File: config.mk
export PLATFORM = ihp-sg13g2
export DESIGN_NAME = ph_sched_flat
export DESIGN_NICKNAME = d
export VERILOG_FILES = /design/src/rtl/ph_sched_if.sv /design/src/rtl/ph_sched.sv /design/src/flat_wrapper.sv
export SDC_FILE = /design/constraint.sdc
export NUM_CORES = 1
export LEC_CHECK = 0
export ABC_AREA = 1
export ABC_CLOCK_PERIOD_IN_PS = 9000
export BUFFER_PORTS_ARGS = -buffer_cell sg13g2_buf_2
export CAP_MARGIN = 20
export CORE_AREA = 18 18 233 236
export CTS_CLUSTER_SIZE = 7
export DETAILED_ROUTE_END_ITERATION = 6
export DIE_AREA = 0 0 251 254
export PLACE_DENSITY = 0.77
export SYNTH_ARGS = -nofsm -noshare
export SYNTH_HDL_FRONTEND = slang
export SYNTH_SLANG_ARGS = --single-unit
export TNS_END_PERCENT = 5
File: constraint.sdc
create_clock -name clk_sys -period 9 [get_ports clk_sys]
set_input_delay 0.9 -clock clk_sys [delete_from_list [all_inputs] [get_ports clk_sys]]
set_output_delay 0.9 -clock clk_sys [all_outputs]
set_load 0.02 [all_outputs]
File: src/rtl/ph_sched_if.sv
// Bus bundle for ph_sched: eight phase-ring sample inputs, the event output
// stream and the fx register bus.
interface ph_sched_if #(
    parameter int DW = 16
);
    logic [DW-1:0] ph1_ring, ph2_ring, ph3_ring, ph4_ring;
    logic [DW-1:0] ph5_ring, ph6_ring, ph7_ring, ph8_ring;
    logic          ph1_vld, ph2_vld, ph3_vld, ph4_vld;
    logic          ph5_vld, ph6_vld, ph7_vld, ph8_vld;

    // Event stream: a transfer happens in every cycle where ev_vld && ev_rdy;
    // while ev_vld is high and ev_rdy low, ev_data/ev_ch stay stable.
    logic [DW-1:0] ev_data;
    logic [2:0]    ev_ch;
    logic          ev_vld;
    logic          ev_rdy;

    logic [21:0]   fx_waddr;
    logic          fx_wr;
    logic [7:0]    fx_data;
    logic [21:0]   fx_raddr;
    logic          fx_rd;
    logic [7:0]    fx_q;

    modport master (
        output ph1_ring, ph2_ring, ph3_ring, ph4_ring,
        output ph5_ring, ph6_ring, ph7_ring, ph8_ring,
        output ph1_vld, ph2_vld, ph3_vld, ph4_vld,
        output ph5_vld, ph6_vld, ph7_vld, ph8_vld,
        output ev_rdy, fx_waddr, fx_wr, fx_data, fx_raddr, fx_rd,
        input  ev_data, ev_ch, ev_vld, fx_q
    );

    modport slave (
        input  ph1_ring, ph2_ring, ph3_ring, ph4_ring,
        input  ph5_ring, ph6_ring, ph7_ring, ph8_ring,
        input  ph1_vld, ph2_vld, ph3_vld, ph4_vld,
        input  ph5_vld, ph6_vld, ph7_vld, ph8_vld,
        input  ev_rdy, fx_waddr, fx_wr, fx_data, fx_raddr, fx_rd,
        output ev_data, ev_ch, ev_vld, fx_q
    );
endinterface

File: src/rtl/ph_sched.sv
// Eight-channel phase sample scheduler: one holding slot per channel, round-robin
// grant into a single-entry output stage, plus an fx register bank with drop counters.
module ph_sched #(
    parameter int DW = 16
) (
    input  logic        clk_sys,
    input  logic        rst,
    input  logic [5:0]  dev_id,
    ph_sched_if.slave   bus,
    output logic        dbg_state
);
    typedef enum logic {S_EMPTY = 1'b0, S_FULL = 1'b1} state_e;

    state_e        r_state, w_state_nxt;
    logic [7:0]    r_en, r_pend, r_fx_q;
    logic [DW-1:0] r_hold [8];
    logic [7:0]    r_drop [8];
    logic [2:0]    r_ptr, r_ev_ch;
    logic [DW-1:0] r_ev_data;

    logic [DW-1:0] w_ring [8];
    logic [7:0]    w_vld, w_gnt_oh, w_cap, w_drop, w_pend_nxt, w_rd_val;
    logic          w_whit, w_rhit, w_flush, w_dclr, w_en_wr;
    logic          w_gnt_found, w_grant;
    logic [2:0]    w_gnt_ch, w_idx;
    logic          w_unused_addr;

    assign w_ring[0] = bus.ph1_ring;
    assign w_ring[1] = bus.ph2_ring;
    assign w_ring[2] = bus.ph3_ring;
    assign w_ring[3] = bus.ph4_ring;
    assign w_ring[4] = bus.ph5_ring;
    assign w_ring[5] = bus.ph6_ring;
    assign w_ring[6] = bus.ph7_ring;
    assign w_ring[7] = bus.ph8_ring;
    assign w_vld = {bus.ph8_vld, bus.ph7_vld, bus.ph6_vld, bus.ph5_vld,
                    bus.ph4_vld, bus.ph3_vld, bus.ph2_vld, bus.ph1_vld};

    assign w_whit  = bus.fx_wr && (bus.fx_waddr[21:16] == dev_id);
    assign w_rhit  = bus.fx_rd && (bus.fx_raddr[21:16] == dev_id);
    assign w_flush = w_whit && (bus.fx_waddr[7:0] == 8'h02) && bus.fx_data[0];
    assign w_dclr  = w_whit && (bus.fx_waddr[7:0] == 8'h03);
    assign w_en_wr = w_whit && (bus.fx_waddr[7:0] == 8'h00);
    assign w_unused_addr = &{1'b0, bus.fx_waddr[15:8], bus.fx_raddr[15:8]};

    // Round-robin search: the pointer itself is visited last (i = 8 wraps to +0).
    always_comb begin
        w_gnt_found = 1'b0;
        w_gnt_ch    = r_ptr;
        w_idx       = 3'd0;
        for (int i = 1; i <= 8; i++) begin
            w_idx = r_ptr + 3'(i);
            if (!w_gnt_found && r_pend[w_idx]) begin
                w_gnt_found = 1'b1;
                w_gnt_ch    = w_idx;
            end
        end
    end

    assign w_grant  = w_gnt_found && !w_flush && ((r_state == S_EMPTY) || bus.ev_rdy);
    assign w_gnt_oh = w_grant ? (8'b1 << w_gnt_ch) : 8'h00;

    // A channel being granted this cycle frees its slot, so a coincident sample lands.
    assign w_cap      = w_vld & r_en & (~r_pend | w_gnt_oh) & {8{~w_flush}};
    assign w_drop     = w_vld & r_en & r_pend & ~w_gnt_oh & {8{~w_flush}};
    assign w_pend_nxt = w_flush ? 8'h00 : ((r_pend & ~w_gnt_oh) | w_cap);

    always_comb begin
        w_state_nxt = r_state;
        case (r_state)
            S_EMPTY: if (!w_flush && (|r_pend)) w_state_nxt = S_FULL;
            S_FULL: begin
                if (w_flush)                         w_state_nxt = S_EMPTY;
                else if (bus.ev_rdy && !(|r_pend))   w_state_nxt = S_EMPTY;
            end
            default: w_state_nxt = S_EMPTY;
        endcase
    end

    always_comb begin
        w_rd_val = 8'h00;
        if (bus.fx_raddr[7:0] == 8'h00)             w_rd_val = r_en;
        else if (bus.fx_raddr[7:0] == 8'h01)        w_rd_val = r_pend;
        else if (bus.fx_raddr[7:3] == 5'b00010)     w_rd_val = r_drop[bus.fx_raddr[2:0]];
    end

    always_ff @(posedge clk_sys or posedge rst) begin
        if (rst) begin
            r_state   <= S_EMPTY;
            r_pend    <= 8'h00;
            r_en      <= 8'hFF;
            r_ptr     <= 3'd7;
            r_ev_data <= '0;
            r_ev_ch   <= 3'd0;
            r_fx_q    <= 8'h00;
            for (int n = 0; n < 8; n++) begin
                r_hold[n] <= '0;
                r_drop[n] <= 8'h00;
            end
        end else begin
            r_state <= w_state_nxt;
            r_pend  <= w_pend_nxt;
            r_fx_q  <= w_rhit ? w_rd_val : 8'h00;
            if (w_en_wr) r_en <= bus.fx_data;
            if (w_grant) begin
                r_ptr     <= w_gnt_ch;
                r_ev_data <= r_hold[w_gnt_ch];
                r_ev_ch   <= w_gnt_ch;
            end
            for (int n = 0; n < 8; n++) begin
                if (w_cap[n]) r_hold[n] <= w_ring[n];
                if (w_dclr)
                    r_drop[n] <= 8'h00;
                else if (w_drop[n] && (r_drop[n] != 8'hFF))
                    r_drop[n] <= r_drop[n] + 8'd1;
            end
        end
    end

    assign bus.ev_data = r_ev_data;
    assign bus.ev_ch   = r_ev_ch;
    assign bus.ev_vld  = (r_state == S_FULL);
    assign bus.fx_q    = r_fx_q;
    assign dbg_state   = r_state;
endmodule
File: src/flat_wrapper.sv
// flat-port wrapper written by rule: the top's interface ports become plain ports
module ph_sched_flat 
#(
    parameter int DW = 16
)
  (clk_sys, rst, dev_id, dbg_state, bus_ph1_ring, bus_ph2_ring, bus_ph3_ring, bus_ph4_ring, bus_ph5_ring, bus_ph6_ring, bus_ph7_ring, bus_ph8_ring, bus_ph1_vld, bus_ph2_vld, bus_ph3_vld, bus_ph4_vld, bus_ph5_vld, bus_ph6_vld, bus_ph7_vld, bus_ph8_vld, bus_ev_rdy, bus_fx_waddr, bus_fx_wr, bus_fx_data, bus_fx_raddr, bus_fx_rd, bus_ev_data, bus_ev_ch, bus_ev_vld, bus_fx_q);
  ph_sched_if #(.DW(DW)) bus_i ();
  input  logic clk_sys;
  input  logic rst;
  input  logic [5:0] dev_id;
  output logic dbg_state;
  input wire logic [$bits(bus_i.ph1_ring)-1:0] bus_ph1_ring;
  input wire logic [$bits(bus_i.ph2_ring)-1:0] bus_ph2_ring;
  input wire logic [$bits(bus_i.ph3_ring)-1:0] bus_ph3_ring;
  input wire logic [$bits(bus_i.ph4_ring)-1:0] bus_ph4_ring;
  input wire logic [$bits(bus_i.ph5_ring)-1:0] bus_ph5_ring;
  input wire logic [$bits(bus_i.ph6_ring)-1:0] bus_ph6_ring;
  input wire logic [$bits(bus_i.ph7_ring)-1:0] bus_ph7_ring;
  input wire logic [$bits(bus_i.ph8_ring)-1:0] bus_ph8_ring;
  input wire logic [$bits(bus_i.ph1_vld)-1:0] bus_ph1_vld;
  input wire logic [$bits(bus_i.ph2_vld)-1:0] bus_ph2_vld;
  input wire logic [$bits(bus_i.ph3_vld)-1:0] bus_ph3_vld;
  input wire logic [$bits(bus_i.ph4_vld)-1:0] bus_ph4_vld;
  input wire logic [$bits(bus_i.ph5_vld)-1:0] bus_ph5_vld;
  input wire logic [$bits(bus_i.ph6_vld)-1:0] bus_ph6_vld;
  input wire logic [$bits(bus_i.ph7_vld)-1:0] bus_ph7_vld;
  input wire logic [$bits(bus_i.ph8_vld)-1:0] bus_ph8_vld;
  input wire logic [$bits(bus_i.ev_rdy)-1:0] bus_ev_rdy;
  input wire logic [$bits(bus_i.fx_waddr)-1:0] bus_fx_waddr;
  input wire logic [$bits(bus_i.fx_wr)-1:0] bus_fx_wr;
  input wire logic [$bits(bus_i.fx_data)-1:0] bus_fx_data;
  input wire logic [$bits(bus_i.fx_raddr)-1:0] bus_fx_raddr;
  input wire logic [$bits(bus_i.fx_rd)-1:0] bus_fx_rd;
  output wire logic [$bits(bus_i.ev_data)-1:0] bus_ev_data;
  output wire logic [$bits(bus_i.ev_ch)-1:0] bus_ev_ch;
  output wire logic [$bits(bus_i.ev_vld)-1:0] bus_ev_vld;
  output wire logic [$bits(bus_i.fx_q)-1:0] bus_fx_q;
  assign bus_i.ph1_ring = bus_ph1_ring;
  assign bus_i.ph2_ring = bus_ph2_ring;
  assign bus_i.ph3_ring = bus_ph3_ring;
  assign bus_i.ph4_ring = bus_ph4_ring;
  assign bus_i.ph5_ring = bus_ph5_ring;
  assign bus_i.ph6_ring = bus_ph6_ring;
  assign bus_i.ph7_ring = bus_ph7_ring;
  assign bus_i.ph8_ring = bus_ph8_ring;
  assign bus_i.ph1_vld = bus_ph1_vld;
  assign bus_i.ph2_vld = bus_ph2_vld;
  assign bus_i.ph3_vld = bus_ph3_vld;
  assign bus_i.ph4_vld = bus_ph4_vld;
  assign bus_i.ph5_vld = bus_ph5_vld;
  assign bus_i.ph6_vld = bus_ph6_vld;
  assign bus_i.ph7_vld = bus_ph7_vld;
  assign bus_i.ph8_vld = bus_ph8_vld;
  assign bus_i.ev_rdy = bus_ev_rdy;
  assign bus_i.fx_waddr = bus_fx_waddr;
  assign bus_i.fx_wr = bus_fx_wr;
  assign bus_i.fx_data = bus_fx_data;
  assign bus_i.fx_raddr = bus_fx_raddr;
  assign bus_i.fx_rd = bus_fx_rd;
  assign bus_ev_data = bus_i.ev_data;
  assign bus_ev_ch = bus_i.ev_ch;
  assign bus_ev_vld = bus_i.ev_vld;
  assign bus_fx_q = bus_i.fx_q;
  ph_sched #(.DW(DW)) u_core (.clk_sys(clk_sys), .rst(rst), .dev_id(dev_id), .bus(bus_i), .dbg_state(dbg_state));
endmodule
# == Word-level counts from Yosys, hierarchy flattened ==
# Cells that the tools add are included.
# word_totals
ff_bits,239
input_bits,199
output_inout_bits,29
# classes
n_addsub,15
order_cmp,10
eq_ne,14
n_shift,1
n_mux,64
n_bitwise,15
reduce_logical,46
# ops
op,count
$mux 8,24
$add 8x1->8 const B,8
$ne 8x8->1 const B,8
$and 8x8->8,7
$bmux 16 s3,1
$lt 3x4->1 const B,8
$mux 16,2
$logic_and 1x1->1,25
$bmux 1 s3,8
$bmux 8 s3,1
$mux 3,8
$mux 1,19
$eq 8x2->1 const B,2
$logic_not 8->1,2
$not 8->8,2
$or 8x8->8,2
$reduce_bool 2->1,8
$add 3x3->3 const B,4
$eq 6x6->1,2
$logic_not 1->1,9
$eq 8x1->1 const B,1
$ge 4x4->1 const B,2
$not 3->4,2
$reduce_or 8->1,1
other kinds (7),9

# == Depth between registers and ports, before layout ==
# Gate-level depths: netlist (run 1).
# logic_depth
depth_word,34
mapped_depth,25

# == Least setup slack after synthesis (run 1) ==
# Ideal clock, no wire load.
# synth_timing
path_type,input-to-reg
startpoint,input port bus_fx_waddr[6]
endpoint,register u_core.r_hold[32] in the netlist's numbering
arrival_time_ns,2.182
required_ns,8.879
slack_ns,6.697
path_stages,15
n_path_buf,3
cell_sequence,nor4_1 > inv_1 > nor3_1 > nand2_1 > inv_1 > nand4_1 > buf_1 > nand3_1 > buf_2 > a21oi_2 > nand2_1 > nand2_2 > nand2_2 > buf_4 > o21ai_1
# synth_via
elab_chain_len,10
# synth_rtl
element,line,text
from (decl),flat_wrapper.sv:29,input wire logic [$bits(bus_i.fx_waddr)-1:0] bus_fx_waddr;
$eq 8x2->1 (*),ph_sched.sv:41,assign w_flush = w_whit && (bus.fx_waddr[7:0] == 8'h02) && bus.fx_data[0];
$logic_and 1x1->1 (*) (2 in series),ph_sched.sv:41,
$logic_not 1->1,ph_sched.sv:60,assign w_grant = w_gnt_found && !w_flush && ((r_state == S_EMPTY) || bus.ev_rdy);
$logic_and 1x1->1 (2 in series),ph_sched.sv:60,
$mux 8,ph_sched.sv:61,assign w_gnt_oh = w_grant ? (8'b1 << w_gnt_ch) : 8'h00;
$or 8x8->8,ph_sched.sv:64,assign w_cap = w_vld & r_en & (~r_pend | w_gnt_oh) & {8{~w_flush}};
$and 8x8->8,ph_sched.sv:64,
$and 8x8->8 (*),ph_sched.sv:64,
"to (signal, indexed assignment)",ph_sched.sv:111,if (w_cap[n]) r_hold[n] <= w_ring[n];
to (decl),ph_sched.sv:16,logic [DW-1:0] r_hold [8];
# Mark *: on every way between the ends. The rest lies on a longest branch, timed or not.
# A chain may end at the register's enable or synchronous reset.

# == Worst setup path after layout (run 1) ==
# layout_timing
startpoint,input port dev_id[1]
endpoint,register u_core.r_hold[103] in the netlist's numbering
# layout_via
elab_chain_len,11
# layout_rtl
element,line,text
from (decl),flat_wrapper.sv:10,input logic [5:0] dev_id;
$eq 6x6->1 (*),ph_sched.sv:39,assign w_whit = bus.fx_wr && (bus.fx_waddr[21:16] == dev_id);
$logic_and 1x1->1 (*),ph_sched.sv:39,
$logic_and 1x1->1 (*) (2 in series),ph_sched.sv:41,
$logic_not 1->1,ph_sched.sv:60,
$logic_and 1x1->1 (2 in series),ph_sched.sv:60,
$mux 8,ph_sched.sv:61,
$or 8x8->8,ph_sched.sv:64,
$and 8x8->8,ph_sched.sv:64,
$and 8x8->8 (*),ph_sched.sv:64,
# Marks and branches as above.

==> results, run 1 <==
- The number of antenna violations at the first check in global routing is 0.
- The clock transition at the register clock pins on the worst setup and hold paths after CTS is roughly 0.020 ns.
- Setup violations remaining at the end of the flow were counted as 0.
- The total of hold buffers inserted after clock tree synthesis is 0.
- Entering global routing, the biggest net connects 9 pins.
- The number of clock buffers added by TritonCTS is between 40 and 50.
- The total half-perimeter wirelength after legalization and detailed placement is 43900 µm.
- The number of antenna repair diodes is 0.
- Traced cell by cell, the critical path runs through buf_2 -> xnor2_1 -> nand3_1 -> nor4_1 -> nand2_1 -> inv_1 -> nand4_1 -> nand3_1 -> buf_1 -> nor2_2 -> nand2_1 -> nand2_2 -> nand2_2 -> buf_1 -> buf_1 -> buf_1 -> buf_1 -> buf_1 -> nand2_1 -> o21ai_1.
- Summed over all cells, the static leakage comes to around 1.3 µW.
- The proportion of synthesized chip area in sequential cells is a little under half.
- The reported max-cap violation count is 0.
- Setup repair after global routing left no endpoint under its margin.
- The kind of end point of the critical path is a register.
- The minimum clock period after layout is between 3 and 4 ns.
- Per report_power, the sequential group accounts for 42.4% of the total.
- On the final layout, the worst clock skew is 0.00689 ns.
- Relative to the synthesized area, the layout overhead comes to 16.0%.
- The post-detailed-route DRC marker count is 0.
- In the finished design, the share of the clock period the worst path needs comes to a little under 40%.
- The number of vias in the routed layout is about 12000.
- The tree built by TritonCTS fans out to 239 sinks.
- The worst setup path is launched from an input pin.
- The first global-routing pass estimated about 84000 µm of wire.
- The first detailed-routing pass ran for 5 iterations.
- The congestion estimate from routability-driven global placement came to around 0.57.
- The die width is roughly 250 µm.
- The placement row count is 57.
- The number of gates resized after CTS was 0.
- A synthesized cell averages ~14 µm².
- The final instance area is ~28000 µm².
- The launch point of the critical path is dev_id[1].
- The class of the worst hold path is reg2reg.
- Synthesis produced a netlist with a net count of around 2000.
- The longest clock path from root to sink contains 3 buffers.
- During tapcell insertion the tool placed 0 well taps.
- Across the whole layout, storage elements account for 11700 µm².
- The total design power is 5140 µW.
- In the post-route analysis, the smallest setup slack over all paths is approximately 5.4 ns.
- For this run, the slowest stage of the critical path takes 0.48 ns.
- Cells fill around three fifths of the core in the end.
- The total routing usage reported by global routing is approximately 11%.
- The number of I/O pins is roughly 230.
- The count of endpoints failing hold in the final timing report is 0.
- Dividing the detail-routed via count by the number of cells gives ~6.0.
- The clock network burns between 20% and 30% of the power.
- Buffers placed on the I/O ports in this run total approximately 210.
- The synthesized design contains between 200 and 250 register bits.
- The post-placement setup slack is 5.06 ns.
- The worst min-delay path startpoint is u_core.r_hold[39].
- The routed wire length per instance is 26.5 µm.
- The flow ran to the end, and the final reports show no timing, DRC or antenna violations.
- In this run the remaining antenna-violating nets after routing total 0.
- Once the floorplan was initialized, standard cells occupied 53.1% of the core.
- In this run the worst path has a maximum fanout of 8.
- The number of unique standard cell types used by synthesis is 29.
- Global routing finished with a remaining overflow of 0.
- The number of inserted filler cells in the final layout is roughly 2500.
- The most repeated library cell on the critical path is sg13g2_buf_1.
- The most frequent standard cell in the layout excluding fill and tap cells is sg13g2_nand2_1.
- The gate count of the mapped netlist is roughly 1800.
- TritonCTS built the clock tree.
- The cell area after placement is approximately 26000 µm².
- The core region is about 46000 µm².
- STA puts the critical path data required time at ~9 ns.
- In this run the power spent charging and discharging nets is 1760 µW.
- The fraction of power spent switching nets is 34.2%.
- The areal power density over the cells is ~180 nW/µm².
- In the final timing run, aggregate negative setup slack is 0 ns.
- The reg-to-reg critical path startpoint is u_core.r_ptr[0].
- The die footprint is approximately 64000 µm².
- The final routed wirelength across all metal layers is 55000 µm.
- In this run the cell area of the synthesized design comes to between 20000 and 25000 µm².
- The net count of the finished layout is 2270.
- In the final layout, the multi-input gates occupy between 10000 and 15000 µm².
- The die is 254 µm tall.
- The post-CTS setup repair buffer count is 0.
- The slew at the pin closest to its max-slew limit is approximately 0.7 ns.
- The latest clock arrival within the worst-skew pair is around 0.31 ns.
- Data on the critical path arrives at its endpoint at roughly 3.7 ns.
- The max-fanout violation count is 0.
- The slowest cell on the critical path is sg13g2_nand4_1.
- The share of final-layout standard cells stronger than drive strength 1 is between 10% and 20%.
- The top cell types in the final layout, fill and taps aside, are sg13g2_nand2_1, sg13g2_dfrbpq_1, sg13g2_nand3_1, sg13g2_inv_1, sg13g2_buf_2.
- The worst pin sits at a relative slew slack of between 70 and 80%.
- The number of violations reported at the end of detailed-routing iteration 0 is 750.
- For this run, the number of Yosys warnings is 1.
- Internal power comes to 3380 µW.
- The worst-case IR drop observed on VDD is 6550 µV.
- Static timing analysis puts the maximum clock frequency at between 200 and 300 MHz.
- The library cell used as clock root buffer is sg13g2_buf_8.
- The via count of the first global-routing pass is ~12000.
- The max-slew violation count came to 0.
- The category of the critical setup timing path is in2reg.
- The H-tree was split into 3 levels.
- The share of total power dissipated in combinational logic is 36.7%.
state kept, by name, summed over array words and instances (netlist names):
name	count
u_core.r_hold	128
u_core.r_pend	8
u_core.bus.ev_data	16
u_core.r_ptr	3
u_core.bus.ev_vld	1
u_core.bus.ev_ch	3
u_core.r_en	8
u_core.bus.fx_q	8
u_core.r_drop	64
Yosys cell counts:
cell type | count | area share (%)
sg13g2_nand3b_1 | 2 | 0.10
sg13g2_xor2_1 | 16 | 0.95
sg13g2_buf_8 | 12 | 1.2
sg13g2_nor2b_2 | 3 | 0.16
sg13g2_xnor2_1 | 35 | 2.1
sg13g2_inv_4 | 1 | 0.044
sg13g2_nor3_1 | 22 | 0.81
sg13g2_nand4_1 | 7 | 0.31
sg13g2_a21oi_2 | 1 | 0.059
sg13g2_nand2_2 | 41 | 1.8
sg13g2_nand3_1 | 220 | 8.1
sg13g2_and2_1 | 12 | 0.44
sg13g2_a21o_1 | 3 | 0.16
sg13g2_nand2_1 | 413 | 12
sg13g2_nor4_1 | 3 | 0.13
sg13g2_a21oi_1 | 74 | 2.7
sg13g2_buf_1 | 40 | 1.2
sg13g2_a221oi_1 | 2 | 0.12
sg13g2_inv_2 | 2 | 0.059
sg13g2_dfrbpq_1 | 239 | 48
sg13g2_o21ai_1 | 149 | 5.5
sg13g2_buf_2 | 21 | 0.78
sg13g2_nand2b_1 | 5 | 0.18
sg13g2_nor2b_1 | 79 | 2.9
sg13g2_buf_4 | 23 | 1.4
sg13g2_nor2_2 | 13 | 0.58
sg13g2_a22oi_1 | 20 | 0.88
sg13g2_nor2_1 | 91 | 2.7
sg13g2_inv_1 | 217 | 4.8
through the flow:
| stage | hold WS, ns | instances |
|---|---|---|
| 4_1_cts | 0.288 | 2076 |
| 6_report | 0.286 | 2076 |
| 3_3_place_gp | 0.275 | 2025 |
| 5_1_grt | 0.295 | 2076 |
| 2_1_floorplan | 0.265 | 1766 |
| 3_5_place_dp | 0.280 | 2025 |
power by group through the flow:
stage / sequential (µW) / combinational [µW] / clock, µW
2_1_floorplan: 2160 / 1410 / 0
3_3_place_gp: 2180 / 1790 / 0
3_5_place_dp: 2190 / 1840 / 0
4_1_cts: 2180 / 1860 / 1080
5_1_grt: 2210 / 2100 / 1120
6_report: 2180 / 1880 / 1080
final cells by class:
type,count,area share (%)
clock inverter,1,0.0191
multi-input combinational,1211,37.0
sequential,239,41.1
inverter,220,4.23
clock buffer,50,7.27
timing repair buffer,355,10.4
worst max-delay path, delay by kind of cell:
kind,cells,cell delay (ns)
simple gates,10,1.49
compound gates,1,0.04
xor+xnor,1,0.10
buf+inv,8,1.20
layer usage:
metal | part of all wire [%] | GRT usage [%] | up-vias | routed length, µm
Metal5 | 0.044 | 0 | - | 24
Metal4 | 4.4 | 0.241 | 6 | 2400
Metal3 | 45 | 18.0 | 381 | 24700
Metal2 | 51 | 27.5 | 5622 | 27900
Metal1 | - | - | 6425 | -
final timing paths:
kind                                 endpoint  slack (ns)  cells after the start
max                        u_core.r_hold[103]        5.43                     20
min                         u_core.r_hold[39]        0.29                      2
max reg2reg                u_core.r_hold[103]        5.51                     23
min reg2reg                 u_core.r_hold[39]        0.29                      2
max in group asynchronous    u_core.r_hold[9]        6.52                      8
min in group asynchronous   u_core.r_drop[45]        0.88                      2
kinds of logic (layout without fill, tap and decap cells):
group,after synthesis,in the layout,share of synthesized area (%)
AOI/OAI and AO/OA,249,249,9.45
xor gates and xnor gates,51,51,3.01
buffers and inverters,316,626,9.38
DFF,239,239,47.7
and+or+nand+nor,911,911,30.5
Power figures use the tool's default switching activity.
==> run 2: changes to the inputs <==
- ABC_CLOCK_PERIOD_IN_PS: 9000 -> 3600
- clock period: 9 -> 3.6 ns (I/O delays scaled with it)
==> run 2 against run 1 <==
Against the previous run: sequential share of layout area is essentially flat; via count grew 0.73%; non-clock buffer count grew 3; worst setup slack lost 4.9 ns; power grew to 2.5 times the previous value; critical path depth grew 1; sequential cell count is the same; critical endpoint is now u_core.r_hold[52]; largest power group unchanged.
==> results, run 2 (synthesized netlist as in run 1, its figures left out) <==
- The flow ran to the end, and the final reports show no timing, DRC or antenna violations.
- The global routing usage on Metal2 came to 27.4% (-0.15 points).
- The Metal3 routing resource usage after global routing is 18.7% (+0.65 points).
- The die footprint is 63800 µm² (unchanged).
- The largest fanout on the critical path came to 8 (unchanged).
- The clock sink count is 239 (unchanged).
- The required time at the worst-slack endpoint was 3.76 ns (-5.41 ns).
- Counting I/O delays and the setup requirement, the final critical path takes between 3 and 4 ns.
- The worst-case reg-to-reg path depth was 21 (-8.7%).
- In the layout the commonest cells are sg13g2_nand2_1, sg13g2_dfrbpq_1, sg13g2_nand3_1, sg13g2_inv_1, sg13g2_buf_2.
- The first-pass iteration count of the detailed router was 5 (unchanged).
- The count of buffers from port buffering is 211 (unchanged).
- The highest ir drop seen on vdd is 34800 µV (+430%).
- The final routed wirelength across all metal layers came to 55900 µm (+1.7%).
- The slew at the pin closest to its max-slew limit is 0.685 ns (-0.0118 ns).
- The number of violations reported at the end of detailed-routing iteration 0 is 891 (+19%).
- The post-detailed-route DRC marker count is 0 (unchanged).
- The total of cells resized after clock tree synthesis is 0 (unchanged).
- The class of the worst hold path is in2reg.
- The net count reported at finish is 2273 (+0.13%).
- Based on the critical path, the design can be clocked at up to 330 MHz.
- The vias per cell is 6.02 (+0.59%).
- Setup repair after global routing left no endpoint under its margin.
- The total area of sequential cells came to 11700 µm² (unchanged).
- After layout, the worst path uses between 80% and 90% of the clock period.
- The routed wire length per instance came to 26.9 µm (+1.5%).
- The number of well taps came to 0 (unchanged).
- The global route total overflow is 0 (unchanged).
- The cell area after placement is 26400 µm² (+0.10%).
- The arrival time at the worst endpoint is 3.20 ns (-0.54 ns).
- The number of vias in the routed layout came to 12500 (+0.73%).
- The starting density of the core is 53.1% (unchanged).
- The library cell used most frequently in the layout, excluding fill and tap cells, is sg13g2_nand2_1.
- The static leakage is 1.28 µW (+0.10%).
- The number of I/O pins is 228 (unchanged).
- The kind of start point of the critical path is a register.
- The total half-perimeter wirelength after legalization and detailed placement is 45100 µm (+2.7%).
- The max-slew violation count is 0 (unchanged).
- The synthesis-to-layout area growth is 16.1% (about the same).
- The number of inserted filler cells in the final layout was 2421 (-1.7%).
- The number of antenna repair diodes was 0 (unchanged).
- The die width is 251 µm (unchanged).
- The placement row count is 57 (unchanged).
- TritonCTS built the clock tree.
- The first-pass GRT wire length is 85200 µm (+1.1%).
- The Metal4 track demand over resource is 0.308% (+0.067 points).
- The register ranked first by flip-flop count is u_core.r_hold.
- The number of flip-flops under the largest register name came to 128 (unchanged).
- The routability congestion estimate from global placement is 0.569 (about the same).
- The die boundary height was 254 µm (unchanged).
- The worst setup skew after layout is 0.00978 ns (+0.00289 ns).
- The pin count of the biggest net entering global routing came to 9 (unchanged).
- The final instance area came to 28500 µm² (about the same).
- The post-CTS setup repair buffer count is 0 (unchanged).
- The area taken by multi-input logic gates is 10500 µm² (unchanged).
- The antenna violation net count after detailed routing is 0 (unchanged).
- The clock transition at the register clock pins on the worst setup and hold paths after CTS was 0.02 ns (about the same).
- The hold-critical path depth was 2 (unchanged).
- The tree is rooted in a sg13g2_buf_8.
- The share of final-layout standard cells stronger than drive strength 1 is 15.6% (+0.12 points).
- The number of setup violations in the final report is 0 (unchanged).
- The buffer depth of the longest clock path is 3 (unchanged).
- The count of endpoints failing hold in the final timing report is 0 (unchanged).
- The via count of the first global-routing pass is 12400 (+0.89%).
- By startpoint and endpoint, the worst setup path is classified as reg2reg.
- The number of antenna violations at the first check in global routing is 0 (unchanged).
- The placeable core region is 46200 µm² (unchanged).
- The areal power density over the cells is 451 nW/µm² (+150%).
- The reported max-cap violation count was 0 (unchanged).
- The total routing usage reported by global routing is 11.4% (+0.16 points).
- The accumulated negative setup slack is 0 ns (unchanged).
- The total of hold buffers inserted after clock tree synthesis is 0 (unchanged).
- The depth of the CTS H-tree is 3 (unchanged).
- The most congested layer reported by global routing is Metal2.
- The latest clock arrival within the worst-skew pair came to 0.30 ns (about the same).
- The max-fanout violation count was 0 (unchanged).
- The total CTS buffers is 44 (unchanged).
- The relative max-transition margin was 72.7% (+0.47 points).
- STA classifies the critical path endpoint as a register.
## run 2: metal layers
metal | wire length (µm) | up-vias
Metal1 | - | 6436
Metal2 | 28200 | 5725
Metal3 | 25600 | 358
Metal4 | 2160 | 6
Metal5 | 21 | -
## run 2: cell type report
cell class              count  share of cell area, %
flip-flops and latches    239                   41.0
inverters                 220                   4.24
multi-input cells        1211                   37.0
repair buffers            358                   10.5
clock buffers              50                   7.26
clock inverters             1                 0.0191
## run 2: metrics by stage
stage | std cells | utilization, % | hold WS [ns] | worst slack (ns) | power, µW
finish | 2079 | 61.7 | 0.196 | 0.566 | 12900
global route | 2079 | 61.7 | 0.151 | 0.312 | 13600
CTS | 2079 | 61.7 | 0.169 | 0.604 | 12800
detailed placement | 2028 | 57.2 | 0.281 | 0.632 | 10100
global placement | 2028 | 57.2 | 0.277 | 0.737 | 9930
floorplan | 1766 | - | 0.265 | 0.985 | 8900
## run 2: final timing paths
kind / from / end / slack (ns)
setup / recovery: u_core.r_ptr[0] / u_core.r_hold[52] / 0.57
hold / removal: bus_fx_data[3] / u_core.r_en[3] / 0.20
setup reg to reg: u_core.r_ptr[0] / u_core.r_hold[52] / 0.57
hold reg to reg: u_core.r_hold[123] / u_core.r_hold[123] / 0.29
max in group asynchronous: rst / u_core.r_hold[37] / 2.21
min in group asynchronous: rst / u_core.r_hold[84] / 0.34
## run 2: critical path, cell delays in order, from the launching register on
cell	delay, ns
sg13g2_dfrbpq_1	0.33
sg13g2_buf_1	0.22
sg13g2_nand2_1	0.08
sg13g2_nand2_1	0.08
sg13g2_nand2_1	0.08
sg13g2_nand3_1	0.09
sg13g2_nand2_2	0.08
sg13g2_nor2_2	0.07
sg13g2_nand2_2	0.07
sg13g2_nor2b_2	0.09
sg13g2_nand3_1	0.16
sg13g2_nand3b_1	0.13
sg13g2_xnor2_1	0.30
sg13g2_buf_2	0.24
sg13g2_nor2_2	0.11
sg13g2_nand2_2	0.06
sg13g2_nand2_2	0.08
sg13g2_nand2_2	0.14
sg13g2_buf_1	0.17
sg13g2_buf_1	0.19
sg13g2_nand2_1	0.08
sg13g2_o21ai_1	0.05
## run 2: report_power, final
part / switching (µW) / internal, µW / total, µW
logic: 3130 / 1610 / 4740
registers: 447 / 5000 / 5450
clock network: 854 / 1830 / 2690
total: 4430 / 8440 / 12900
==> run 3: changes to the inputs <==
- ABC_CLOCK_PERIOD_IN_PS: 3600 -> 3100
- clock period: 3.6 -> 3.1 ns (I/O delays scaled with it)
==> run 3 against run 2 <==
Against the previous run: global-route usage rose by 0.20 points; core utilization rose by 0.11 points; critical path type unchanged; combinational power rose by 17%; die area did not move; clock skew fell by 0.0030 ns; via count barely moved; critical endpoint is now u_core.r_hold[38]; worst hold slack got worse by 0.053 ns; clock power rose by 16%.
==> results, run 3 (synthesized netlist as in run 1, its figures left out) <==
- The starting density of the core is 53.1% (unchanged).
- The fraction of power spent switching nets is 34.4% (about the same).
- The count of buffers from port buffering was 211 (unchanged).
- The count of endpoints failing hold in the final timing report is 0 (unchanged).
- The net count reported at finish is 2278 (+0.22%).
- The routability congestion estimate from global placement is 0.565 (-0.77%).
- The run finished with clean final reports.
- The number of well taps came to 0 (unchanged).
- The number of flip-flops under the largest register name was 128 (unchanged).
- The max-slew violation count is 0 (unchanged).
- The static leakage is 1.27 µW (-0.69%).
- The highest ir drop seen on vdd is 27300 µV (-22%).
- The number of inserted filler cells in the final layout is 2446 (+1.0%).
- The total half-perimeter wirelength after legalization and detailed placement came to 45100 µm (about the same).
- The final routed wirelength across all metal layers was 56600 µm (+1.1%).
- The period utilization is 92.2% (+7.9 points).
- The via count of the first global-routing pass is 12400 (-0.39%).
- The area growth from synthesis to layout is 16.4%.
- The register ranked first by flip-flop count is u_core.r_hold.
- The areal power density over the cells is 525 nW/µm² (+16%).
- The pin count of the biggest net entering global routing is 9 (unchanged).
- The total routing usage reported by global routing came to 11.6% (+0.20 points).
- The first-pass GRT wire length is 86600 µm (+1.6%).
- The number of setup violations in the final report is 0 (unchanged).
- The clock sink count was 239 (unchanged).
- The minimum clock period after layout was 2.86 ns (-0.176 ns).
- The area taken by multi-input logic gates is 10600 µm² (about the same).
- The kind of start point of the critical path is a register.
- The die width came to 251 µm (unchanged).
- The routed wire length on Metal4 was 2660 µm (+23%).
- The part of the total power dissipated in the clock network is 20.8% (about the same).
- The total CTS buffers is 44 (unchanged).
- The sequential share of power came to 42.2% (about the same).
- The global route total overflow is 0 (unchanged).
- The routed wire length per instance is 27.1 µm (+0.89%).
- The switching power was 5160 µW (+17%).
- The internal power of the cells was 9850 µW (+17%).
- The combinational power share is 37.0% (+0.2 points).
- The total design power is 15000 µW (+17%).
- The depth of the CTS H-tree came to 3 (unchanged).
- The library cell used most frequently in the layout, excluding fill and tap cells, is sg13g2_nand2_1.
- The latest clock arrival within the worst-skew pair is 0.30 ns (about the same).
- Setup repair after global routing could not meet its margin everywhere.
- The worst setup skew after layout is 0.00681 ns (-0.00296 ns).
- The final instance area is 28600 µm² (+0.18%).
- The relative max-transition margin is 74.5% (+1.8 points).
- The number of antenna repair diodes is 0 (unchanged).
- The slew at the pin closest to its max-slew limit is 0.638 ns (-0.0463 ns).
- The required time at the worst-slack endpoint was 3.27 ns (-0.49 ns).
- The post-detailed-route DRC marker count is 0 (unchanged).
- TritonCTS built the clock tree.
- The largest fanout on the critical path is 8 (unchanged).
- The clock transition at the register clock pins on the worst setup and hold paths after CTS is 0.02 ns (about the same).
- The category of the critical setup timing path is reg2reg.
- The number of I/O pins is 228 (unchanged).
- The die footprint is 63800 µm² (unchanged).
- The number of antenna violations at the first check in global routing is 0 (unchanged).
- The first-pass iteration count of the detailed router is 5 (unchanged).
- The number of vias in the routed layout is 12500 (+0.072%).
- In the layout the commonest cells are sg13g2_nand2_1, sg13g2_dfrbpq_1, sg13g2_nand3_1, sg13g2_buf_2, sg13g2_inv_1.
- The arrival time at the worst endpoint is 3.02 ns (-0.18 ns).
- The cell area after placement is 26500 µm² (+0.11%).
- The path class of the tightest hold or removal check is in2reg.
- The total area of sequential cells is 11700 µm² (unchanged).
- The Metal3 routed wirelength is 25300 µm (-0.97%).
- The number of violations reported at the end of detailed-routing iteration 0 is 945 (+6.1%).
- The antenna violation net count after detailed routing is 0 (unchanged).
- The max-fanout violation count is 0 (unchanged).
- The Metal2 layer wirelength in the final routing is 28500 µm (+1.3%).
- The reported max-cap violation count is 0 (unchanged).
- The placement row count is 57 (unchanged).
- Clock tree synthesis selected as its root buffer the cell sg13g2_buf_8.
- The peak clock frequency supported by timing is 350 MHz (+6.1%).
- The buffer depth of the longest clock path is 3 (unchanged).
- The post-layout utilization of the core was 61.8% (+0.11 points).
- The vias per cell is 6.01 (-0.17%).
- The share of final-layout standard cells stronger than drive strength 1 is 15.9% (+0.30 points).
- The die boundary height came to 254 µm (unchanged).
- The kind of end point of the critical path is a register.
- The placeable core region is 46200 µm² (unchanged).
run 3: cell count changes in the layout (fill, tap and decap cells not counted):
cell	previous run	this run
sg13g2_buf_2	213	218
sg13g2_nand2_2	41	43
sg13g2_nand2_1	413	411
run 3: cell type report:
type / instances / area share [%]
clock buffer: 50 / 7.25
clock inverter: 1 / 0.0190
inverter: 220 / 4.23
multi-input combinational: 1211 / 36.9
sequential: 239 / 41.0
timing repair buffer: 363 / 10.6
run 3: worst max-delay path, stage by stage, from the launching register on:
cell and delay [ns]:
sg13g2_dfrbpq_1 0.34, sg13g2_buf_1 0.22, sg13g2_nand2_1 0.09, sg13g2_nand2_1 0.07
sg13g2_nand2_1 0.08, sg13g2_nand3_1 0.09, sg13g2_nand2_2 0.09, sg13g2_nor2_2 0.07
sg13g2_nand2_2 0.07, sg13g2_nor2b_2 0.09, sg13g2_nand3_1 0.17, sg13g2_nand3b_1 0.12
sg13g2_xnor2_1 0.30, sg13g2_nor2_2 0.15, sg13g2_buf_2 0.13, sg13g2_nand2_1 0.08
sg13g2_nand2_2 0.09, sg13g2_nand2_2 0.12, sg13g2_buf_1 0.20, sg13g2_nand2_1 0.10
sg13g2_o21ai_1 0.06
run 3: path summary, 6_finish.rpt:
path	slack [ns]	start	endpoint	cells past startpoint
max in group asynchronous	1.76	rst	u_core.bus.ev_data[11]	6
worst min-delay path	0.14	bus_fx_data[3]	u_core.r_en[3]	2
worst max-delay path	0.24	u_core.r_ptr[0]	u_core.r_hold[38]	20
min in group asynchronous	0.27	rst	u_core.r_drop[40]	2
worst min register to register	0.29	u_core.r_en[0]	u_core.r_en[0]	2
worst max register to register	0.24	u_core.r_ptr[0]	u_core.r_hold[38]	20
run 3: power groups by stage:
stage	logic (µW)	clock network [µW]	registers [µW]
after floorplan	4100	0	6240
after CTS	5450	3130	6330
after global placement	5220	0	6330
after global routing	6190	3250	6430
after detailed placement	5380	0	6360
final	5550	3130	6330
run 3: timing repair:
action                                 in CTS  in global routing
resized for setup                           0                  2
endpoints found under the hold margin       0                  0
setup buffers                               0                  2
setup endpoints to repair                   0                 17
hold buffers                                0                  0
run 3: metrics by stage:
stage | instances | setup WS [ns] | hold slack (ns) | TNS, ns
floorplan | 1766 | 0.535 | 0.265 | 0
global placement | 2031 | 0.327 | 0.276 | 0
detailed placement | 2031 | 0.247 | 0.281 | 0
CTS | 2082 | 0.201 | 0.118 | 0
global route | 2084 | -0.0171 | 0.106 | -0.0354
finish | 2084 | 0.241 | 0.143 | 0
run 3: metal layers:
metal | track usage, % | part of all wire, %
Metal3 | 18.7 | 45
Metal2 | 28.2 | 50
Metal5 | 0 | 0.058
Metal4 | 0.402 | 4.7
